<file path="config.mk">
export PLATFORM = asap7
export DESIGN_NAME = axi_wr_arbiter
export DESIGN_NICKNAME = d
export VERILOG_FILES = /design/src/rtl/axi_wr_arbiter.sv
export SDC_FILE = /design/constraint.sdc
export NUM_CORES = 1
export LEC_CHECK = 0
export BUFFER_PORTS_ARGS = -buffer_cell BUFx3_ASAP7_75t_R
export CAP_MARGIN = 5
export CORE_MARGIN = 2
export CORE_UTILIZATION = 40
export CORNER = TC
export CTS_CLUSTER_SIZE = 14
export DETAILED_ROUTE_END_ITERATION = 16
export GPL_TIMING_DRIVEN = 0
export PLACE_DENSITY = 0.84
export SYNTH_ARGS = -nofsm -noshare
export SYNTH_HDL_FRONTEND = slang
export SYNTH_SLANG_ARGS = --single-unit
</file>
<file path="constraint.sdc">
# times in ps, capacitances in fF
create_clock -name aclk -period 340 [get_ports aclk]
set_clock_uncertainty 15 [all_clocks]
set_input_delay 17 -clock aclk [delete_from_list [all_inputs] [get_ports aclk]]
set_output_delay 17 -clock aclk [all_outputs]
set_load 0.5 [all_outputs]
</file>
<file path="src/rtl/axi_wr_arbiter.sv">
`default_nettype none
// ============================================================================
//  Module      : axi_wr_arbiter
//  Description : Round-robin arbiter sharing one AXI4 write channel set
//                (AW/W/B) among NUM_MASTERS requesters. One transaction is
//                in flight at a time; the grant is held from AW acceptance
//                through the wlast beat to the B handshake. All channel
//                paths are combinational muxes off the registered grant.
//                Optional watchdog enabled by macro AXI_WR_ARB_TIMEOUT_EN
//                (adds timeout_err output and TIMEOUT_CYCLES parameter).
//  Revision    : 1.0 - initial release
// ============================================================================
module axi_wr_arbiter #(
    parameter int NUM_MASTERS = 4,
    parameter int DATA_WIDTH  = 32,
    parameter int ADDR_WIDTH  = 16,
    parameter int STRB_WIDTH  = DATA_WIDTH / 8,
    parameter int ID_WIDTH    = 8,
    parameter int IDX_W       = $clog2(NUM_MASTERS)
`ifdef AXI_WR_ARB_TIMEOUT_EN
    ,
    parameter int TIMEOUT_CYCLES = 1024
`endif
) (
    input  logic                              aclk,
    input  logic                              areset,
    // per-master AW
    input  logic [NUM_MASTERS-1:0]            s_awvalid,
    output logic [NUM_MASTERS-1:0]            s_awready,
    input  logic [NUM_MASTERS*ADDR_WIDTH-1:0] s_awaddr,
    input  logic [NUM_MASTERS*ID_WIDTH-1:0]   s_awid,
    input  logic [NUM_MASTERS*8-1:0]          s_awlen,
    input  logic [NUM_MASTERS*3-1:0]          s_awsize,
    input  logic [NUM_MASTERS*2-1:0]          s_awburst,
    // per-master W
    input  logic [NUM_MASTERS-1:0]            s_wvalid,
    output logic [NUM_MASTERS-1:0]            s_wready,
    input  logic [NUM_MASTERS-1:0]            s_wlast,
    input  logic [NUM_MASTERS*DATA_WIDTH-1:0] s_wdata,
    input  logic [NUM_MASTERS*STRB_WIDTH-1:0] s_wstrb,
    // per-master B (id/resp broadcast)
    output logic [NUM_MASTERS-1:0]            s_bvalid,
    input  logic [NUM_MASTERS-1:0]            s_bready,
    output logic [ID_WIDTH-1:0]               s_bid,
    output logic [1:0]                        s_bresp,
    // downstream AW
    output logic                              m_awvalid,
    input  logic                              m_awready,
    output logic [ADDR_WIDTH-1:0]             m_awaddr,
    output logic [ID_WIDTH-1:0]               m_awid,
    output logic [7:0]                        m_awlen,
    output logic [2:0]                        m_awsize,
    output logic [1:0]                        m_awburst,
    // downstream W
    output logic                              m_wvalid,
    input  logic                              m_wready,
    output logic [DATA_WIDTH-1:0]             m_wdata,
    output logic [STRB_WIDTH-1:0]             m_wstrb,
    output logic                              m_wlast,
    // downstream B
    input  logic                              m_bvalid,
    output logic                              m_bready,
    input  logic [ID_WIDTH-1:0]               m_bid,
    input  logic [1:0]                        m_bresp,
    // status
    output logic                              busy,
`ifdef AXI_WR_ARB_TIMEOUT_EN
    output logic                              timeout_err,
`endif
    output logic [IDX_W-1:0]                  grant_idx
);

    typedef enum logic [1:0] {
        IDLE = 2'd0,
        ADDR = 2'd1,
        DATA = 2'd2,
        RESP = 2'd3
    } state_t;

    // Master 0 wins the first arbitration after reset.
    localparam logic [IDX_W-1:0] c_LAST_GRANT_RST = IDX_W'(NUM_MASTERS - 1);

    state_t           state_q, state_d;
    logic [IDX_W-1:0] grant_q, grant_d;
    logic [IDX_W-1:0] last_grant_q, last_grant_d;

    logic             w_pick_found;
    logic [IDX_W-1:0] w_pick_idx;
    logic [IDX_W-1:0] w_cand;

    logic             w_aw_hs;
    logic             w_w_hs;
    logic             w_b_hs;

    // Round-robin search starting just above the last completed grant.
    always_comb begin
        w_pick_found = 1'b0;
        w_pick_idx   = '0;
        w_cand       = '0;
        for (int k = 1; k <= NUM_MASTERS; k++) begin
            w_cand = IDX_W'((32'(last_grant_q) + 32'(k)) % 32'(NUM_MASTERS));
            if (!w_pick_found && s_awvalid[w_cand]) begin
                w_pick_found = 1'b1;
                w_pick_idx   = w_cand;
            end
        end
    end

    // Handshake qualifiers for the granted master in the active phase.
    always_comb begin
        w_aw_hs = (state_q == ADDR) && s_awvalid[grant_q] && m_awready;
        w_w_hs  = (state_q == DATA) && s_wvalid[grant_q]  && m_wready;
        w_b_hs  = (state_q == RESP) && m_bvalid && s_bready[grant_q];
    end

    // Next-state logic and channel muxing; everything idles at zero.
    always_comb begin
        state_d      = state_q;
        grant_d      = grant_q;
        last_grant_d = last_grant_q;

        s_awready = '0;
        s_wready  = '0;
        s_bvalid  = '0;
        s_bid     = '0;
        s_bresp   = 2'b00;
        m_awvalid = 1'b0;
        m_awaddr  = '0;
        m_awid    = '0;
        m_awlen   = 8'd0;
        m_awsize  = 3'd0;
        m_awburst = 2'd0;
        m_wvalid  = 1'b0;
        m_wdata   = '0;
        m_wstrb   = '0;
        m_wlast   = 1'b0;
        m_bready  = 1'b0;

        unique case (state_q)
            IDLE: begin
                if (w_pick_found) begin
                    grant_d = w_pick_idx;
                    state_d = ADDR;
                end
            end
            ADDR: begin
                m_awvalid          = s_awvalid[grant_q];
                m_awaddr           = s_awaddr[grant_q*ADDR_WIDTH +: ADDR_WIDTH];
                m_awid             = s_awid[grant_q*ID_WIDTH +: ID_WIDTH];
                m_awlen            = s_awlen[grant_q*8 +: 8];
                m_awsize           = s_awsize[grant_q*3 +: 3];
                m_awburst          = s_awburst[grant_q*2 +: 2];
                s_awready[grant_q] = m_awready;
                if (w_aw_hs) begin
                    state_d = DATA;
                end
            end
            DATA: begin
                m_wvalid          = s_wvalid[grant_q];
                m_wdata           = s_wdata[grant_q*DATA_WIDTH +: DATA_WIDTH];
                m_wstrb           = s_wstrb[grant_q*STRB_WIDTH +: STRB_WIDTH];
                m_wlast           = s_wlast[grant_q];
                s_wready[grant_q] = m_wready;
                // wlast alone ends the burst; beat count is not tracked.
                if (w_w_hs && s_wlast[grant_q]) begin
                    state_d = RESP;
                end
            end
            RESP: begin
                s_bvalid[grant_q] = m_bvalid;
                m_bready          = s_bready[grant_q];
                s_bid             = m_bid;
                s_bresp           = m_bresp;
                if (w_b_hs) begin
                    last_grant_d = grant_q;
                    state_d      = IDLE;
                end
            end
            default: state_d = IDLE;
        endcase
    end

    // FSM and grant registers.
    always_ff @(posedge aclk or posedge areset) begin
        if (areset) begin
            state_q      <= IDLE;
            grant_q      <= '0;
            last_grant_q <= c_LAST_GRANT_RST;
        end else begin
            state_q      <= state_d;
            grant_q      <= grant_d;
            last_grant_q <= last_grant_d;
        end
    end

    assign busy      = (state_q != IDLE);
    assign grant_idx = grant_q;

`ifdef AXI_WR_ARB_TIMEOUT_EN
    logic [15:0] to_cnt_q, to_cnt_d;
    logic        timeout_err_q, timeout_err_d;

    // Stall counter: cleared by any handshake or while idle; error is sticky.
    always_comb begin
        to_cnt_d      = to_cnt_q;
        timeout_err_d = timeout_err_q;
        if ((state_q == IDLE) || w_aw_hs || w_w_hs || w_b_hs) begin
            to_cnt_d = '0;
        end else if (to_cnt_q != 16'hFFFF) begin
            to_cnt_d = to_cnt_q + 16'd1;
        end
        if (to_cnt_d == 16'(TIMEOUT_CYCLES)) begin
            timeout_err_d = 1'b1;
        end
    end

    // Watchdog registers.
    always_ff @(posedge aclk or posedge areset) begin
        if (areset) begin
            to_cnt_q      <= '0;
            timeout_err_q <= 1'b0;
        end else begin
            to_cnt_q      <= to_cnt_d;
            timeout_err_q <= timeout_err_d;
        end
    end

    assign timeout_err = timeout_err_q;
`endif

endmodule
`default_nettype wire

</file>
==> impl_metrics.py <==
metrics = {
    "outcome": {
        "status": "complete, no violations",
    },
    "global_route": {
        "largest_net_degree_at_the_start_of_global_routing": 20,
        "grt_pass1_wl_mm": 4.29,
        "track_usage_pct": 14.0,
        "first_global_vias": 7070,
        "globalRouteOverflowTotal": 0,
    },
    "clock_tree": {
        "clock-sinks": 6,
        "clock_tree_from_tritoncts": "built",
        "path_clk_slew_ps": 11,
        "cts_htree_levels": 1,
        "clock_tree.buffer_depth": 2,
        "clock-root-buffer": "BUFx4",
        "cts_buffers": 3,
        "worst_skew_pair.late_latency_ps": 46,
    },
    "final_layout": {
        "layout.cells.most_common": "BUFx3",
        "syn2layout_area_growth_pct": 74.7,
        "ratio_of_cells_with_drive_above_1_in_the_final_layout_pct": 79.0,
        "nets": 1375,
        "num-fill-cells": 869,
        "final_core_utilization_pct": 72.0,
        "multi_input_area_sq_um": 48.4,
        "antenna_diode_instance_count": 0,
        "postLayoutCellArea_sq_um": 98.4,
        "mostFrequentLayoutCells": "BUFx3 (441), AND2x2 (165), AO21x1 (151), OA211x2 (81), OR2x2 (76)",
        "combined_flip_flop_and_latch_cell_area_sq_um": 2.27,
    },
    "sta": {
        "final.period_utilization_pct": 98.6,
        "grt_setup_unrepaired": "true",
        "relSlewSlack_pct": 82.4,
        "worstMarginPinSlew_ps": 56.5,
        "max_slew_violation_count": 0,
        "finalWorstPathRequiredPeriod_ps": 335,
        "maxClockFrequency_ghz": 2.98,
        "setup_viol": 0,
        "finalHoldViolations": 0,
        "fin_worst_hold_slack_ps": 9.06,
    },
    "worst_setup_path": {
        "endpoint_kind": "output pin",
        "crit_required_ps": 308,
        "origin_of_the_critical_flop_to_flop_path": "grant_idx[1]",
        "timing_worst_setup_path_type": "reg2out",
        "critical_path_cell_count": 8,
        "worstSetupStartpointType": "flop",
        "crit_fanout": 10,
        "path_cells": "BUFx6f -> BUFx6f -> BUFx4f -> AND2x2 -> AO21x1 -> OR2x2 -> OA211x2 -> BUFx3",
        "regToRegSetupSlack_ps": 48,
        "worst_path_dominant_cell_family": "buffers and inverters",
        "timing.critical_path.arrival_ps": 303,
        "crit_path_frequent_cell": "BUFx6f",
        "timing.critical_path.slowest_stage_cell": "DFFASRHQNx1",
        "timing.critical_path.slowest_cell_delay_ps": 59,
        "critPathBufInv": 4,
        "endpoint_of_the_lowest_slack_register_to_register_path": "state_q[0]",
        "r2r.worst_path.cells": 8,
    },
    "yosys": {
        "postSynthCellCount": 608,
        "synth_largest_type_area_fraction_pct": 25.6,
        "yosys.area.top_type": "AND2x2",
        "ys_seq_elements": 6,
        "netlist_top_cells_area": "AND2x2 (26%), AO21x1 (23%), OA211x2 (17%)",
        "synth_seq_area_share_pct": 4.04,
        "synth_warnings": 1,
        "avgSynthCellArea_sq_um": 0.0926,
        "synth.cell_area_sq_um": 56.3,
        "synth_cell_types": 25,
    },
    "placed_design": {
        "dp_hpwl_mm": 2.73,
        "gp_routability_congestion": 0.640,
        "port_buffers": 424,
        "detailed_place.area_sq_um": 96.1,
    },
    "min_path": {
        "worst_hold_path.num_cells": 4,
        "worst_hold_path.endpoint": "grant_idx[1]",
        "hold_path.class": "in2reg",
        "holdCritStartpoint": "s_awvalid[0]",
    },
    "power": {
        "leakagePower_uw": 0.103,
        "power.ir.vdd_worst_uv": 6030,
        "power.density_cell_area_nw_per_um2": 15700,
    },
    "drt": {
        "remaining_number_of_nets_flagged_by_the_antenna_check_after_routing": 0,
        "detail_route.vias_per_cell": 6.79,
        "detailedRoute.firstIterationViolations": 168,
        "route.final.wire_length_mm": 3.12,
        "drt-pass1-iter-count": 4,
        "mean_routed_wirelength_per_cell_um": 2.74,
        "detail_route.drc_violations": 0,
        "num_vias": 7711,
    },
    "die": {
        "core_area_sq_um": 137,
        "rows": 43,
        "pin_count": 425,
        "floorplan.die.height_um": 15.9,
        "die_area_sq_um": 252,
        "start_util_pct": 41.2,
        "die_width_um": 15.9,
    },
    "run": {
        "maxCapViolCount": 0,
    },
}
[worst max-delay path by stage]
stage                       startpoint           to  slack, ps
final                     grant_idx[1]  m_awaddr[3]          5
after global routing      grant_idx[1]   m_wdata[1]       -0.6
after CTS                 grant_idx[1]  m_wdata[20]         -7
after detailed placement  grant_idx[1]   m_wdata[3]         12
after global placement    grant_idx[1]   m_wdata[1]         13
after floorplan           grant_idx[1]  m_wdata[25]         66
[final cells by class]
| type | instances | share of cell area, % |
|---|---|---|
| repair buffers | 435 | 38.7 |
| multi-input cells | 520 | 49.1 |
| well taps | 86 | 2.55 |
| flip-flops and latches | 6 | 2.31 |
| tie cells | 6 | 0.267 |
| inverters | 18 | 0.815 |
| clock buffers | 3 | 0.311 |
| plain buffers | 62 | 5.94 |
[power breakdown]
group / total [uW] / internal (uW) / switching, uW
Combinational: 1470 / 887 / 585
Clock: 23.6 / 15.7 / 7.92
Sequential: 46.0 / 37.5 / 8.48
Total: 1540 / 940 / 601
[flip-flops by register name (all words and copies together), names as in the netlist]
| signal | cells |
|---|---|
| state_q | 2 |
| last_grant_q | 2 |
| grant_idx | 2 |
[cells by family after synthesis]
family                 after synthesis  synth area share (%)
AOI/OAI and AO/OA                  242                  42.4
buffers and inverters               81                  10.0
DFF                                  6                  4.04
other                                1                0.0777
and+or+nand+nor                    278                  43.5
[metal layers]
metal / global-route usage (%) / routed length [um] / up-vias
M7: 0 / 0 / -
M3: 23.7 / 1160 / 791
M5: 11.2 / 486 / 0
M1: - / - / 2974
M6: 0 / 0 / 0
M2: 26.2 / 867 / 3634
M4: 9.10 / 605 / 312
[cell usage after synthesis]
library cell / instances
OA211x2: 81
NAND2x1: 10
AND3x1: 9
OR4x1: 1
TIEHIx1: 1
AO21x1: 151
NAND3x1: 1
INVx2: 1
AO211x2: 1
OR2x2: 76
BUFx3: 4
NOR2x1: 8
AO22x1: 1
OA21x2: 5
INVx1: 17
AOI21x1: 1
BUFx6f: 2
BUFx2: 56
DFFASRHQNx1: 6
AND4x1: 3
AO32x1: 2
OR3x1: 4
AND2x2: 165
BUFx4f: 1
OR5x1: 1
[stage by stage]
stage / setup WS [ps] / power, uW / instances / TNS [ps]
floorplan: 66.4 / 1030 / 613 / 0
global placement: 13.1 / 1460 / 1123 / 0
detailed placement: 12.1 / 1460 / 1123 / 0
CTS: -6.66 / 1520 / 1136 / -152
global route: -0.621 / 1610 / 1136 / -1.10
finish: 4.74 / 1540 / 1136 / 0
[repair_timing]
item / 4_1_cts / 5_1_grt
gates cloned: 1 / 0
setup buffers: 5 / 0
resized for setup: 22 / 28
setup endpoints to repair: 78 / 75
hold endpoints to repair: 7 / 0
hold buffers: 5 / 0
[worst min-delay path: stages]
cell and delay [ps]:
BUFx3 13, OR3x1 17, NAND3x1 14, AO21x1 21
(Power assumes the default switching activity.)
